==> src/rtl/snn_pkg.sv <==
// Shared types and helpers for the SNN layer sequencer and its datapath.
package snn_pkg;

  typedef enum logic [1:0] {
    IDLE,
    FETCH,
    DRAIN,
    EMIT
  } acc_state_t;

  // Accumulator width that holds the sum of NUM_INPUTS signed weights without overflow
  function automatic int acc_width(input int data_w, input int num_inputs);
    return data_w + $clog2(num_inputs) + 1;
  endfunction

endpackage

==> src/rtl/snn_sat.sv <==
// Combinational clamp of a wide signed sum onto the narrow signed result range.
// Optional feature macro: SNN_ACC_RELU_EN (negative sums forced to zero).
module snn_sat #(
  parameter int IN_W  = 14,
  parameter int OUT_W = 8
) (
  input  logic signed [IN_W-1:0]  din,
  output logic signed [OUT_W-1:0] dout
);

  localparam logic signed [IN_W-1:0] SAT_MAX = IN_W'((2 ** (OUT_W - 1)) - 1);
  localparam logic signed [IN_W-1:0] SAT_MIN = IN_W'(-(2 ** (OUT_W - 1)));

  // Clamp to the representable output range, then optionally rectify
  always_comb begin
    if (din > SAT_MAX) begin
      dout = SAT_MAX[OUT_W-1:0];
    end else if (din < SAT_MIN) begin
      dout = SAT_MIN[OUT_W-1:0];
    end else begin
      dout = din[OUT_W-1:0];
    end
`ifdef SNN_ACC_RELU_EN
    if (din[IN_W-1]) begin
      dout = '0;
    end
`else
`endif
  end

endmodule

==> src/rtl/snn_neuron_accum.sv <==
// Weighted-sum engine for one fully-connected SNN layer. Walks every (neuron, input)
// pair against an external registered weight ROM and emits one saturated sum per neuron.
// Optional feature macro: SNN_ACC_RELU_EN (applied inside snn_sat on the result path).
module snn_neuron_accum
  import snn_pkg::*;
#(
  parameter int NUM_INPUTS  = 32,
  parameter int NUM_NEURONS = 32,
  parameter int DATA_WIDTH  = 8,
  parameter int ADDR_WIDTH  = 10,
  parameter int OUT_WIDTH   = 8
) (
  input  logic                           clk,
  input  logic                           rst,
  input  logic                           start,
  input  logic [NUM_INPUTS-1:0]          in_spikes,
  output logic [ADDR_WIDTH-1:0]          rom_addr,
  input  logic [DATA_WIDTH-1:0]          rom_q,
  output logic                           res_valid,
  output logic [$clog2(NUM_NEURONS)-1:0] res_idx,
  output logic [OUT_WIDTH-1:0]           res_data,
  output logic                           busy,
  output logic                           done
);

  localparam int IW    = $clog2(NUM_INPUTS);
  localparam int NW    = $clog2(NUM_NEURONS);
  localparam int ACC_W = acc_width(DATA_WIDTH, NUM_INPUTS);
  localparam logic [IW-1:0] I_LAST = IW'(NUM_INPUTS - 1);
  localparam logic [NW-1:0] N_LAST = NW'(NUM_NEURONS - 1);

  if (NUM_INPUTS * NUM_NEURONS > 2 ** ADDR_WIDTH) begin : g_addr_check
    $error("snn_neuron_accum: ROM address space too small for NUM_INPUTS*NUM_NEURONS");
  end

  acc_state_t               state_q, state_d;
  logic [NW-1:0]            n_q, n_d;
  logic [IW-1:0]            i_q, i_d;
  logic signed [ACC_W-1:0]  acc_q, acc_d;
  logic [NUM_INPUTS-1:0]    spk_q, spk_d;
  logic                     p_vld_q, p_vld_d;
  logic                     p_spk_q, p_spk_d;
  logic [ADDR_WIDTH-1:0]    rom_addr_q, rom_addr_d;
  logic                     res_valid_q, res_valid_d;
  logic [NW-1:0]            res_idx_q, res_idx_d;
  logic [OUT_WIDTH-1:0]     res_data_q, res_data_d;
  logic                     done_q, done_d;

  logic signed [ACC_W-1:0]  rom_ext;
  logic signed [OUT_WIDTH-1:0] sat_acc;

  assign rom_ext = {{(ACC_W - DATA_WIDTH){rom_q[DATA_WIDTH-1]}}, rom_q};

  function automatic logic [ADDR_WIDTH-1:0] addr_of(input logic [NW-1:0] n,
                                                    input logic [IW-1:0] i);
    return ADDR_WIDTH'(n) * ADDR_WIDTH'(NUM_INPUTS) + ADDR_WIDTH'(i);
  endfunction

  snn_sat #(
    .IN_W (ACC_W),
    .OUT_W(OUT_WIDTH)
  ) u_sat (
    .din (acc_q),
    .dout(sat_acc)
  );

  // Sequencer next-state: the p_* flags delay the spike bit by one edge so it meets its ROM word
  always_comb begin
    state_d     = state_q;
    n_d         = n_q;
    i_d         = i_q;
    spk_d       = spk_q;
    rom_addr_d  = rom_addr_q;
    res_idx_d   = res_idx_q;
    res_data_d  = res_data_q;
    res_valid_d = 1'b0;
    p_vld_d     = 1'b0;
    p_spk_d     = 1'b0;
    done_d      = res_valid_q && (res_idx_q == N_LAST);
    acc_d       = acc_q + ((p_vld_q && p_spk_q) ? rom_ext : '0);
    case (state_q)
      IDLE: begin
        if (start) begin
          state_d    = FETCH;
          spk_d      = in_spikes;
          n_d        = '0;
          i_d        = '0;
          acc_d      = '0;
          rom_addr_d = '0;
        end
      end
      FETCH: begin
        p_vld_d = 1'b1;
        p_spk_d = spk_q[i_q];
        i_d     = i_q + IW'(1);
        if (i_q == I_LAST) begin
          state_d = DRAIN;
        end else begin
          rom_addr_d = addr_of(n_q, i_q + IW'(1));
        end
      end
      DRAIN: begin
        state_d = EMIT;
      end
      EMIT: begin
        res_valid_d = 1'b1;
        res_idx_d   = n_q;
        res_data_d  = sat_acc;
        acc_d       = '0;
        i_d         = '0;
        if (n_q == N_LAST) begin
          state_d = IDLE;
        end else begin
          state_d    = FETCH;
          n_d        = n_q + NW'(1);
          rom_addr_d = addr_of(n_q + NW'(1), IW'(0));
        end
      end
      default: begin
        state_d = IDLE;
      end
    endcase
  end

  // State and output registers with synchronous reset
  always_ff @(posedge clk) begin
    if (rst) begin
      state_q     <= IDLE;
      n_q         <= '0;
      i_q         <= '0;
      acc_q       <= '0;
      spk_q       <= '0;
      p_vld_q     <= 1'b0;
      p_spk_q     <= 1'b0;
      rom_addr_q  <= '0;
      res_valid_q <= 1'b0;
      res_idx_q   <= '0;
      res_data_q  <= '0;
      done_q      <= 1'b0;
    end else begin
      state_q     <= state_d;
      n_q         <= n_d;
      i_q         <= i_d;
      acc_q       <= acc_d;
      spk_q       <= spk_d;
      p_vld_q     <= p_vld_d;
      p_spk_q     <= p_spk_d;
      rom_addr_q  <= rom_addr_d;
      res_valid_q <= res_valid_d;
      res_idx_q   <= res_idx_d;
      res_data_q  <= res_data_d;
      done_q      <= done_d;
    end
  end

  assign rom_addr  = rom_addr_q;
  assign res_valid = res_valid_q;
  assign res_idx   = res_idx_q;
  assign res_data  = res_data_q;
  assign busy      = (state_q != IDLE);
  assign done      = done_q;

endmodule

==> config.mk <==
export PLATFORM = asap7
export DESIGN_NAME = snn_neuron_accum
export DESIGN_NICKNAME = d
export VERILOG_FILES = /design/src/rtl/snn_pkg.sv /design/src/rtl/snn_sat.sv /design/src/rtl/snn_neuron_accum.sv
export SDC_FILE = /design/constraint.sdc
export NUM_CORES = 1
export LEC_CHECK = 0
export ABC_CLOCK_PERIOD_IN_PS = 402
export BUFFER_PORTS_ARGS = -buffer_cell BUFx4_ASAP7_75t_R
export CORE_MARGIN = 1
export CORE_UTILIZATION = 64
export CORNER = BC
export DETAILED_ROUTE_END_ITERATION = 8
export PLACE_DENSITY = 0.91
export SLEW_MARGIN = 10
export SYNTH_ARGS = -nofsm -noshare
export SYNTH_HDL_FRONTEND = slang
export SYNTH_SLANG_ARGS = --single-unit
==> constraint.sdc <==
# times in ps, capacitances in fF
create_clock -name clk -period 402 [get_ports clk]
set_input_delay 80.4 -clock clk [delete_from_list [all_inputs] [get_ports clk]]
set_output_delay 80.4 -clock clk [all_outputs]
set_load 2 [all_outputs]
==> metrics.txt, run 1 <==
# TYPE chip_impl_metric gauge
chip_impl_info{name="status",value="finished, final reports clean"} 1
chip_impl_metric{name="final_critical_path_time_including_i_o_delays_and_setup",unit="ps"} 266
chip_impl_metric{name="clkTransAtPathRegs",unit="ps"} 21
chip_impl_metric{name="postLayoutCoreUtil",unit="%"} 73.1
chip_impl_metric{name="std_cell_rows",unit=""} 39
chip_impl_metric{name="slew_viol_final",unit=""} 0
chip_impl_metric{name="grt.overflow.total",unit=""} 0
chip_impl_metric{name="syn-num-nets",unit=""} 655
chip_impl_metric{name="synth_seq_area_share",unit="%"} 32.9
chip_impl_metric{name="holdBufCountCts",unit=""} 0
chip_impl_metric{name="drc_errors",unit=""} 0
chip_impl_metric{name="postSynthAreaPerCell",unit="um^2"} 0.123
chip_impl_metric{name="post_cts_sizing",unit=""} 0
chip_impl_info{name="synthMostInstantiatedCell",value="DFFHQNx1"} 1
chip_impl_info{name="critical_path.startpoint_type",value="flop"} 1
chip_impl_metric{name="drt_first_iter_violations",unit=""} 191
chip_impl_info{name="holdCritPathClass",value="flop to flop"} 1
chip_impl_metric{name="synth_async_sr_flop_share",unit="%"} 0
chip_impl_metric{name="aggregate_global_route_resource_usage",unit="%"} 10.6
chip_impl_metric{name="layout_worst_path_cycle_share",unit="%"} 66.3
chip_impl_metric{name="post_drt_via_cell_ratio",unit=""} 7.42
chip_impl_info{name="timing.critical_path.to_type",value="flop"} 1
chip_impl_metric{name="dr_total_vias",unit=""} 5485
chip_impl_info{name="path_class",value="flop to flop"} 1
chip_impl_metric{name="floorplan.initialDensity",unit="%"} 66.2
chip_impl_metric{name="global_route.usage.m4",unit="%"} 3.58
chip_impl_info{name="yosysTopAreaCell",value="DFFHQNx1"} 1
chip_impl_info{name="tritoncts_clock_tree",value="built"} 1
chip_impl_metric{name="first_global_vias",unit=""} 5282
chip_impl_metric{name="timing.reg2reg.setup_slack",unit="ps"} 136
chip_impl_metric{name="synth.distinct_cells",unit=""} 47
chip_impl_metric{name="cts.repair_timing.setup_buffer_count",unit=""} 0
chip_impl_info{name="synth_area_leaders",value="DFFHQNx1 (33%), OA211x2 (11%), NAND2x1 (6.9%), OA21x2 (4.6%), AO21x1 (4.5%)"} 1
chip_impl_metric{name="max_clock_freq",unit="MHz"} 3750
chip_impl_metric{name="routedWlPerCell",unit="um"} 1.90
chip_impl_metric{name="fp.dieArea",unit="um^2"} 165
chip_impl_metric{name="slew_headroom",unit="%"} 60.7
chip_impl_metric{name="maxCapViolations",unit=""} 0
chip_impl_metric{name="gr-usage-m3",unit="%"} 22.2
chip_impl_metric{name="dieHeight",unit="um"} 12.8
chip_impl_metric{name="htree_levels",unit=""} 3
chip_impl_metric{name="worst_clock_skew",unit="ps"} 4.07
chip_impl_metric{name="finalWeightedCongestion",unit=""} 0.526
chip_impl_metric{name="route.antenna.remaining_nets",unit=""} 0
chip_impl_metric{name="yosys_register_bits",unit=""} 85
chip_impl_metric{name="powerDensity",unit="nW/um^2"} 7750
chip_impl_metric{name="max_slew.worst_pin.slew",unit="ps"} 126
chip_impl_metric{name="setup_tns",unit="ps"} 0
chip_impl_metric{name="yosys.area.top_type_share",unit="%"} 32.9
chip_impl_metric{name="die_w",unit="um"} 12.8
chip_impl_info{name="grt_busiest_layer",value="M2"} 1
chip_impl_metric{name="routed_wl",unit="mm"} 1.40
chip_impl_metric{name="ctsLongestPathBuffers",unit=""} 2
chip_impl_metric{name="design.final.nets",unit=""} 699
chip_impl_metric{name="yosys_warnings",unit=""} 1
chip_impl_metric{name="critPathRequiredTime",unit="ps"} 440
chip_impl_metric{name="ir_worst_vdd",unit="mV"} 4.69
chip_impl_metric{name="hold_viol_final",unit=""} 0
chip_impl_metric{name="timing.final.setup_violations",unit=""} 0
chip_impl_metric{name="synth_instances",unit=""} 612
chip_impl_metric{name="n_antenna_cell",unit=""} 0
chip_impl_metric{name="grt_pass1_wl",unit="mm"} 2.34
chip_impl_info{name="synth-main-ff-cell",value="DFFHQNx1"} 1
chip_impl_metric{name="drt_first_pass_iters",unit=""} 4
chip_impl_metric{name="clk_latency_worst_skew_pair",unit="ps"} 50
chip_impl_info{name="ctsRootBufferMaster",value="BUFx4"} 1
chip_impl_metric{name="globalRoutem2Util",unit="%"} 23.2
chip_impl_metric{name="clock-sinks",unit=""} 85
chip_impl_metric{name="hpwl",unit="mm"} 1.02
chip_impl_info{name="unrepaired_setup_endpoints_after_global_routing",value="no"} 1
chip_impl_metric{name="cell_area_after_synthesis",unit="um^2"} 75.2
chip_impl_metric{name="buffers_on_ports",unit=""} 68
chip_impl_metric{name="path_max_fanout",unit=""} 25
chip_impl_metric{name="largest_net_degree_at_the_start_of_global_routing",unit=""} 50
chip_impl_metric{name="numCtsBuffers",unit=""} 9
chip_impl_info{name="yosys-top-cells-count",value="DFFHQNx1 (85), INVx1 (73), OA211x2 (68)"} 1
chip_impl_metric{name="layout-area-overhead-vs-synth",unit="%"} 10.5
chip_impl_metric{name="post_route_total_power",unit="mW"} 0.644
chip_impl_metric{name="fp.coreArea",unit="um^2"} 114
chip_impl_metric{name="io-pin-count",unit=""} 69
chip_impl_metric{name="worst_ep_arrival_time",unit="ps"} 305
chip_impl_metric{name="power.leakage",unit="nW"} 57.4
chip_impl_metric{name="drive_above_1_share",unit="%"} 41.3
==> kinds of logic after synthesis <==
logic type	after synthesis	synth area share, %
compound gates	188	28.0
xor+xnor	19	4.05
fa+ha+maj	1	0.174
buf+inv	114	9.13
flops	85	32.9
simple gates	205	25.7
==> area by class of cell <==
type	count	area, um^2
Tap cell	78	2.27
Clock buffer	11	1.22
Clock inverter	5	0.714
Inverter	76	3.38
Sequential cell	85	24.8
Multi-Input combinational cell	413	43.6
Timing Repair Buffer	71	7.20
Fill cell	580	30.6
==> layer usage <==
metal	routed length (um)	part of all wire, %	vias to the layer above
M2	501	36	2898
M4	136	9.7	51
M5	42	3.0	0
M3	724	52	340
M7	0	0	-
M1	-	-	2196
M6	0	0	0
==> state kept, by name (all words and copies together) (netlist names) <==
signal,cells
spk_q,32
p_spk_q,1
p_vld_q,1
state_q,2
acc_q,14
i_q,5
res_idx,5
done,1
res_data,8
rom_addr,10
n_q,5
res_valid,1
==> stage by stage <==
stage / instance area (um^2) / worst slack (ps) / cells / hold slack, ps
detailed placement: 81.2 / 134 / 723 / 35.2
floorplan: 75.2 / 157 / 612 / 34.0
CTS: 83.2 / 139 / 739 / 35.4
finish: 83.2 / 136 / 739 / 35.1
global placement: 81.2 / 139 / 723 / 35.0
global route: 83.2 / 127 / 739 / 36.8
==> worst max-delay path: stages, from the launching register on <==
cell and delay (ps):
DFFHQNx1 50, NOR2x2 39, NAND2x1 37, MAJx2 40, AND2x2 19, OA211x2 29
OR3x1 24, NAND3x1 10
==> final timing paths <==
check | startpoint | cells after the start | endpoint
setup / recovery | p_vld_q | 7 | acc_q[12]
hold reg to reg | res_data[3] | 1 | res_data[3]
hold / removal | res_data[3] | 1 | res_data[3]
setup reg to reg | p_vld_q | 7 | acc_q[12]
==> power breakdown <==
part | internal (mW) | switching, mW
Combinational | 0.0522 | 0.0455
Clock | 0.0836 | 0.123
Sequential | 0.332 | 0.00883
Total | 0.467 | 0.177
==> cell usage in the layout, fill, tap and decap left out, drive strengths merged, types with 4 or more instances in the layout <==
master and count:
AND2 23, AND3 24, AO21 40, AO32 4, AOI21 9, BUF 82, DFFHQN 85, INV 80
NAND2 60, NAND3 5, NOR2 20, OA21 34, OA211 68, OAI21 20, OR2 20, OR3 34
OR4 12, XNOR2 16
Note: power is estimated with default switching activity, not from simulation.
==> run 2, diff against run 1 <==
Settings changed: ABC_AREA set to 1, ABC_CLOCK_PERIOD_IN_PS 402 to 230, CORE_UTILIZATION 64 to 53, PLACE_DENSITY 0.91 to 0.81.
Clock period 402 ps to 230 ps, I/O delays scaled along.
==> run 2 against run 1 <==
- synthesized area shrank 7.5%
- register-to-register slack worse by 130 ps
- core utilization shrank 10 points
- routed wire length decreased by 8.8%
- combinational power rose to 2.8 times the previous value
- die area grew 9.8%
- highest routed layer unchanged
- design area down 1.9%
- sequential cell count did not move
- critical endpoint is now acc_q[10]
==> metrics.txt, run 2 <==
# TYPE chip_impl_metric gauge
chip_impl_info{name="status",value="finished, final reports clean"} 1
chip_impl_metric{name="min_delay_path_depth",unit=""} 2
chip_impl_metric{name="hpwl",unit="mm"} 1.02
chip_impl_info{name="timing.critical_path.to_type",value="flop"} 1
chip_impl_metric{name="timing.reg2reg.setup_slack",unit="ps"} 5
chip_impl_metric{name="dr_total_vias",unit=""} 4997
chip_impl_info{name="holdCritPathClass",value="input port to flop"} 1
chip_impl_info{name="critical_path.startpoint_type",value="flop"} 1
chip_impl_metric{name="synth_async_sr_flop_share",unit="%"} 0
chip_impl_metric{name="netSwitchingPower",unit="mW"} 0.366
chip_impl_metric{name="std_cell_rows",unit=""} 42
chip_impl_metric{name="reg2reg_depth",unit=""} 10
chip_impl_metric{name="buffers_on_ports",unit=""} 68
chip_impl_info{name="worstPathCellList",value="NOR2x2 -> BUFx3 -> NAND3x1 -> OA21x2 -> INVx1 -> NAND2x1 -> AOI21x1 -> AOI21x1 -> NAND2x1 -> AOI21x1"} 1
chip_impl_info{name="critPathTopFamily",value="simple AND/OR/NAND/NOR gates"} 1
chip_impl_metric{name="cell_area_after_synthesis",unit="um^2"} 69.6
chip_impl_metric{name="power.leakage",unit="nW"} 52.4
chip_impl_metric{name="yosys.area.top_type_share",unit="%"} 35.6
chip_impl_metric{name="critPathRequiredTime",unit="ps"} 264
chip_impl_info{name="ctsRootBufferMaster",value="BUFx4"} 1
chip_impl_metric{name="io-pin-count",unit=""} 69
chip_impl_metric{name="route.antenna.remaining_nets",unit=""} 0
chip_impl_metric{name="number_of_flip_flops_under_the_largest_register_name",unit=""} 32
chip_impl_metric{name="post_route_total_power",unit="mW"} 1.32
chip_impl_metric{name="grt.overflow.total",unit=""} 0
chip_impl_metric{name="worst_hold_slack",unit="ps"} 13.7
chip_impl_info{name="yosysTopAreaCell",value="DFFHQNx1"} 1
chip_impl_metric{name="routedWlPerCell",unit="um"} 1.72
chip_impl_metric{name="drt_first_pass_iters",unit=""} 4
chip_impl_metric{name="postSynthAreaPerCell",unit="um^2"} 0.122
chip_impl_info{name="reg2reg_to",value="acc_q[10]"} 1
chip_impl_info{name="final_cell_mix",value="INVx1 (107), DFFHQNx1 (85), BUFx4 (77)"} 1
chip_impl_metric{name="cell_internal_pwr",unit="mW"} 0.952
chip_impl_metric{name="post_dp_cell_area",unit="um^2"} 79.2
chip_impl_metric{name="floorplan.initialDensity",unit="%"} 53.9
chip_impl_metric{name="slew_headroom",unit="%"} 71.9
chip_impl_metric{name="postLayoutCoreUtil",unit="%"} 63.1
chip_impl_metric{name="drt_first_iter_violations",unit=""} 41
chip_impl_metric{name="synth_instances",unit=""} 572
chip_impl_info{name="worst_hold_startpoint",value="rst"} 1
chip_impl_metric{name="die_w",unit="um"} 13.5
chip_impl_metric{name="clk_latency_worst_skew_pair",unit="ps"} 49
chip_impl_info{name="unrepaired_setup_endpoints_after_global_routing",value="yes"} 1
chip_impl_info{name="tritoncts_clock_tree",value="built"} 1
chip_impl_metric{name="largest_net_degree_at_the_start_of_global_routing",unit=""} 48
chip_impl_metric{name="routed_wl",unit="mm"} 1.28
chip_impl_metric{name="yosys_warnings",unit=""} 1
chip_impl_metric{name="drc_errors",unit=""} 0
chip_impl_metric{name="ir_worst_vdd",unit="mV"} 5.42
chip_impl_info{name="synth-main-ff-cell",value="DFFHQNx1"} 1
chip_impl_metric{name="switching_share",unit="%"} 27.8
chip_impl_metric{name="post_drt_via_cell_ratio",unit=""} 6.73
chip_impl_metric{name="layout_worst_path_cycle_share",unit="%"} 97.8
chip_impl_metric{name="combPwrFrac",unit="%"} 20.9
chip_impl_metric{name="aggregate_global_route_resource_usage",unit="%"} 8.94
chip_impl_metric{name="worst_ep_arrival_time",unit="ps"} 259
chip_impl_metric{name="fin_area",unit="um^2"} 81.6
chip_impl_metric{name="critical_path.max_stage_delay",unit="ps"} 46
chip_impl_metric{name="max_clock_freq",unit="MHz"} 4450
chip_impl_metric{name="fp.dieArea",unit="um^2"} 181
chip_impl_metric{name="holdBufCountCts",unit=""} 0
chip_impl_metric{name="powerDensity",unit="nW/um^2"} 16200
chip_impl_metric{name="hold_viol_final",unit=""} 0
chip_impl_metric{name="yosys_register_bits",unit=""} 85
chip_impl_metric{name="synth_seq_area_share",unit="%"} 35.6
chip_impl_metric{name="numCtsBuffers",unit=""} 9
chip_impl_metric{name="wl_m2",unit="um"} 487
chip_impl_metric{name="detailroute.wirelength.m4",unit="um"} 112
chip_impl_metric{name="ctsLongestPathBuffers",unit=""} 2
chip_impl_info{name="synth_area_leaders",value="DFFHQNx1 (36%), OA21x2 (11%), AOI21x1 (8.9%), INVx1 (6.8%), NAND2x1 (5.8%)"} 1
chip_impl_info{name="path_common_cell",value="AOI21x1"} 1
chip_impl_metric{name="critical_path.n_buffers_inverters",unit=""} 2
chip_impl_info{name="path_class",value="flop to flop"} 1
chip_impl_metric{name="slew_viol_final",unit=""} 0
chip_impl_info{name="layout.cells.most_common",value="INVx1"} 1
chip_impl_metric{name="design.final.nets",unit=""} 697
chip_impl_info{name="worst_path_max_delay_cell",value="DFFHQNx1"} 1
chip_impl_metric{name="worst_clock_skew",unit="ps"} 3.67
chip_impl_metric{name="layout-area-overhead-vs-synth",unit="%"} 17.2
chip_impl_metric{name="max_slew.worst_pin.slew",unit="ps"} 89.8
chip_impl_metric{name="synth.distinct_cells",unit=""} 32
chip_impl_metric{name="n_antenna_cell",unit=""} 0
chip_impl_metric{name="power_frac_seq",unit="%"} 48.5
chip_impl_metric{name="drive_above_1_share",unit="%"} 34.0
chip_impl_metric{name="syn-num-nets",unit=""} 615
chip_impl_metric{name="share_of_total_power_in_the_clock_network",unit="%"} 30.6
chip_impl_metric{name="finalWeightedCongestion",unit=""} 0.565
chip_impl_metric{name="timing.final.setup_violations",unit=""} 0
chip_impl_info{name="worstReg2RegStart",value="p_vld_q"} 1
chip_impl_metric{name="dieHeight",unit="um"} 13.5
chip_impl_info{name="yosys-top-cells-count",value="INVx1 (108), DFFHQNx1 (85), OA21x2 (75)"} 1
chip_impl_metric{name="first_global_vias",unit=""} 4642
chip_impl_metric{name="clock-sinks",unit=""} 85
chip_impl_metric{name="path_max_fanout",unit=""} 7
chip_impl_info{name="min_to",value="n_q[4]"} 1
chip_impl_metric{name="maxCapViolations",unit=""} 0
chip_impl_metric{name="htree_levels",unit=""} 3
chip_impl_metric{name="grt_pass1_wl",unit="mm"} 2.09
chip_impl_info{name="registers.top_by_ff_count",value="spk_q"} 1
chip_impl_metric{name="final_critical_path_time_including_i_o_delays_and_setup",unit="ps"} 225
chip_impl_metric{name="clkTransAtPathRegs",unit="ps"} 20
chip_impl_metric{name="fp.coreArea",unit="um^2"} 129
chip_impl_info{name="synthMostInstantiatedCell",value="INVx1"} 1
chip_impl_info{name="top_layer_used",value="M5"} 1
chip_impl_metric{name="wl_m3",unit="um"} 635
## run 2: cell types whose count changed after synthesis, sizes merged, moves of 10 or more
cell | previous run | this run
AND3 | 24 | 11
AOI21 | 9 | 53
BUF | 38 | 21
INV | 76 | 110
NAND2 | 60 | 49
NOR2 | 20 | 44
OA21 | 34 | 75
OA211 | 68 | 1
OR2 | 20 | 0
OR3 | 34 | 0
OR4 | 12 | 2
XNOR2 | 16 | 1
## run 2: layout make-up
class                           count  area (um^2)
Inverter                          110         4.88
Clock inverter                      3        0.292
Fill cell                         682         47.6
Multi-Input combinational cell    356         38.3
Timing Repair Buffer               92         9.14
Tap cell                           84         2.45
Sequential cell                    85         24.8
Clock buffer                       12         1.71
## run 2: stage by stage
step / std cells / setup WS (ps) / TNS (ps)
floorplan: 572 / 0.445 / 0
global placement: 723 / 4.94 / 0
detailed placement: 723 / 0.169 / 0
CTS: 738 / 2.92 / 0
global route: 742 / -0.898 / -1.73
finish: 742 / 5.04 / 0
## run 2: timing repair
action,in CTS,in global routing
resized for setup,0,1
endpoints found under the setup margin,0,6
setup buffers,0,3
## run 2: cells by family (layout without fill, tap and decap cells)
| family | Yosys count | in the layout | synth area share, % |
|---|---|---|---|
| AOI/OAI and AO/OA | 207 | 207 | 32.5 |
| DFF | 85 | 85 | 35.6 |
| adders and majority gates | 1 | 1 | 0.189 |
| buffers and inverters | 131 | 217 | 9.34 |
| xor gates and xnor gates | 12 | 12 | 2.76 |
| and+or+nand+nor | 136 | 136 | 19.6 |
## run 2: how the worst max path moves through the flow
stage                  from         to  slack, ps  cells after the start
floorplan           p_spk_q   acc_q[8]        0.4                      9
global placement    p_spk_q  acc_q[13]          5                     11
detailed placement  p_spk_q  acc_q[13]        0.2                     11
CTS                 p_spk_q  acc_q[13]          3                     11
global route        p_spk_q  acc_q[10]       -0.9                     10
finish              p_vld_q  acc_q[10]          5                     10
## run 2: power groups by stage
stage	clock network, mW	registers [mW]	logic (mW)
2_1_floorplan	0	0.656	0.219
3_3_place_gp	0	0.661	0.273
3_5_place_dp	0	0.661	0.275
4_1_cts	0.405	0.640	0.276
5_1_grt	0.421	0.641	0.288
6_report	0.403	0.639	0.276
## run 2: layer usage
layer	GRT usage, %	up-vias
M7	0	-
M1	-	2032
M2	20.1	2663
M5	3.36	0
M4	1.69	51
M3	18.3	251
M6	0	0
==> run 3, diff against run 2 <==
Settings changed: REMOVE_ABC_BUFFERS set to 1.
==> run 3 against run 2 <==
- clock power decreased by 2%
- global-route usage is 0.070 points higher
- hold slack got worse by 0.95 ps
- core utilization increased by 0.057 points
- cell count grew 0.13%
- sequential cell count unchanged
- first-iteration DRC count is 140% higher
- total power shrank 0.26%
- clock-buffer cell count up 1
- largest power group unchanged
- design area about the same
==> metrics.txt, run 3 (synthesized netlist as in run 2, its figures left out) <==
# TYPE chip_impl_metric gauge
chip_impl_metric{name="aggregate_global_route_resource_usage",unit="%"} 9.01
chip_impl_metric{name="ctsLongestPathBuffers",unit=""} 2
chip_impl_metric{name="worst_clock_skew",unit="ps"} 3.16
chip_impl_info{name="timing.critical_path.to_type",value="flop"} 1
chip_impl_metric{name="powerDensity",unit="nW/um^2"} 16100
chip_impl_metric{name="post_drt_via_cell_ratio",unit=""} 6.74
chip_impl_metric{name="grt_pass1_wl",unit="mm"} 2.11
chip_impl_metric{name="dieHeight",unit="um"} 13.5
chip_impl_metric{name="max_slew.worst_pin.slew",unit="ps"} 80.7
chip_impl_metric{name="finalWeightedCongestion",unit=""} 0.538
chip_impl_metric{name="slew_viol_final",unit=""} 0
chip_impl_info{name="ctsRootBufferMaster",value="BUFx4"} 1
chip_impl_metric{name="sequential_cell_area",unit="um^2"} 24.8
chip_impl_metric{name="buffers_on_ports",unit=""} 68
chip_impl_metric{name="route.antenna.remaining_nets",unit=""} 0
chip_impl_info{name="tritoncts_clock_tree",value="built"} 1
chip_impl_info{name="status",value="finished, final reports clean"} 1
chip_impl_metric{name="std_cell_rows",unit=""} 42
chip_impl_metric{name="layout_worst_path_cycle_share",unit="%"} 97.2
chip_impl_metric{name="reg2reg_depth",unit=""} 10
chip_impl_metric{name="global_route.usage.m4",unit="%"} 2.35
chip_impl_metric{name="fillCellCount",unit=""} 676
chip_impl_metric{name="slew_headroom",unit="%"} 74.8
chip_impl_metric{name="routed_wl",unit="mm"} 1.30
chip_impl_metric{name="clock-sinks",unit=""} 85
chip_impl_metric{name="fp.dieArea",unit="um^2"} 181
chip_impl_info{name="path_class",value="flop to flop"} 1
chip_impl_metric{name="ir_worst_vdd",unit="mV"} 4.64
chip_impl_metric{name="clk_latency_worst_skew_pair",unit="ps"} 49
chip_impl_metric{name="globalRoutem2Util",unit="%"} 20.7
chip_impl_metric{name="drt_first_pass_iters",unit=""} 3
chip_impl_metric{name="timing.final.setup_violations",unit=""} 0
chip_impl_metric{name="first_global_vias",unit=""} 4722
chip_impl_metric{name="die_w",unit="um"} 13.5
chip_impl_info{name="final_cell_mix",value="INVx1 (108), DFFHQNx1 (83), BUFx4 (77)"} 1
chip_impl_metric{name="largest_net_degree_at_the_start_of_global_routing",unit=""} 48
chip_impl_metric{name="setup_tns",unit="ps"} 0
chip_impl_info{name="holdCritPathClass",value="input port to flop"} 1
chip_impl_metric{name="htree_levels",unit=""} 3
chip_impl_metric{name="hpwl",unit="mm"} 1.02
chip_impl_metric{name="min_delay_path_depth",unit=""} 2
chip_impl_metric{name="clkTransAtPathRegs",unit="ps"} 19
chip_impl_metric{name="io-pin-count",unit=""} 69
chip_impl_metric{name="pre_cts_slack",unit="ps"} -0.805
chip_impl_metric{name="final_critical_path_time_including_i_o_delays_and_setup",unit="ps"} 224
chip_impl_metric{name="power.leakage",unit="nW"} 52.2
chip_impl_metric{name="path_max_fanout",unit=""} 5
chip_impl_metric{name="n_antenna_cell",unit=""} 0
chip_impl_metric{name="design.final.nets",unit=""} 698
chip_impl_info{name="registers.top_by_ff_count",value="spk_q"} 1
chip_impl_metric{name="drc_errors",unit=""} 0
chip_impl_metric{name="setup_slack",unit="ps"} 6.49
chip_impl_metric{name="grt.overflow.total",unit=""} 0
chip_impl_metric{name="critPathRequiredTime",unit="ps"} 271
chip_impl_info{name="critical_path.startpoint_type",value="flop"} 1
chip_impl_info{name="grt_busiest_layer",value="M2"} 1
chip_impl_metric{name="fp.coreArea",unit="um^2"} 129
chip_impl_metric{name="drt_first_iter_violations",unit=""} 100
chip_impl_metric{name="place_inst",unit=""} 724
chip_impl_metric{name="gr-usage-m3",unit="%"} 17.5
chip_impl_metric{name="worst_ep_arrival_time",unit="ps"} 265
chip_impl_metric{name="dr_total_vias",unit=""} 5006
chip_impl_metric{name="routedWlPerCell",unit="um"} 1.75
chip_impl_metric{name="layout-area-overhead-vs-synth",unit="%"} 17.3
chip_impl_metric{name="drive_above_1_share",unit="%"} 34.3
chip_impl_info{name="layout.cells.most_common",value="INVx1"} 1
chip_impl_metric{name="numCtsBuffers",unit=""} 9
chip_impl_metric{name="holdBufCountCts",unit=""} 0
chip_impl_metric{name="multi_input_comb_area",unit="um^2"} 38.5
chip_impl_metric{name="number_of_flip_flops_under_the_largest_register_name",unit=""} 32
chip_impl_metric{name="maxCapViolations",unit=""} 0
chip_impl_metric{name="instances_no_fill",unit=""} 743
chip_impl_metric{name="max_clock_freq",unit="MHz"} 4470
chip_impl_metric{name="hold_viol_final",unit=""} 0
chip_impl_metric{name="floorplan.initialDensity",unit="%"} 53.9
==> run 3: per-layer routing <==
layer  part of all wire, %  wire [um]
M7                       0          0
M2                      39        506
M6                       0          0
M3                      48        628
M4                     8.9        116
M5                     3.8         49
==> run 3: power by group <==
part / internal (mW) / leakage, nW / total (mW) / switching [mW]
Sequential: 0.614 / 14.0 / 0.641 / 0.0266
Clock: 0.201 / 1.60 / 0.394 / 0.194
Combinational: 0.140 / 36.6 / 0.279 / 0.140
==> run 3: final timing paths <==
check	startpoint	endpoint	slack (ps)
worst max-delay path	p_spk_q	acc_q[12]	6
worst min-delay path	rst	rom_addr[1]	13
worst max register to register	p_spk_q	acc_q[12]	6
worst min register to register	rom_addr[6]	rom_addr[6]	36
==> run 3: layout make-up <==
| cell class | instances | share of cell area [%] |
|---|---|---|
| inverter | 110 | 5.96 |
| clock inverter | 2 | 0.179 |
| timing repair buffer | 92 | 11.2 |
| tap | 84 | 3.00 |
| clock buffer | 13 | 2.18 |
| multi-input combinational | 357 | 47.1 |
| sequential | 85 | 30.4 |
==> run 3: stage by stage <==
stage	utilization (%)	hold slack (ps)	power, mW	area [um^2]
2_1_floorplan	-	35.1	0.860	68.0
3_3_place_gp	61.3	36.0	0.938	79.3
3_5_place_dp	61.3	36.3	0.941	79.3
4_1_cts	62.8	11.6	1.32	81.2
5_1_grt	63.2	10.7	1.35	81.6
6_report	63.2	12.8	1.31	81.6
==> run 3: worst max-delay path, stage by stage (launching register included) <==
cell	delay, ps
DFFHQNx2	54
NOR2x2	18
BUFx3	21
NAND3x1	13
NAND2x1	20
NOR2x1	21
AND2x4	19
NAND2x2	10
AOI21x1	13
AND2x4	18
NOR2x2	6
==> run 3: what timing repair did <==
item,4_1_cts,5_1_grt
gates resized for setup,0,4
endpoints found under the setup margin,0,8
setup buffers,0,3
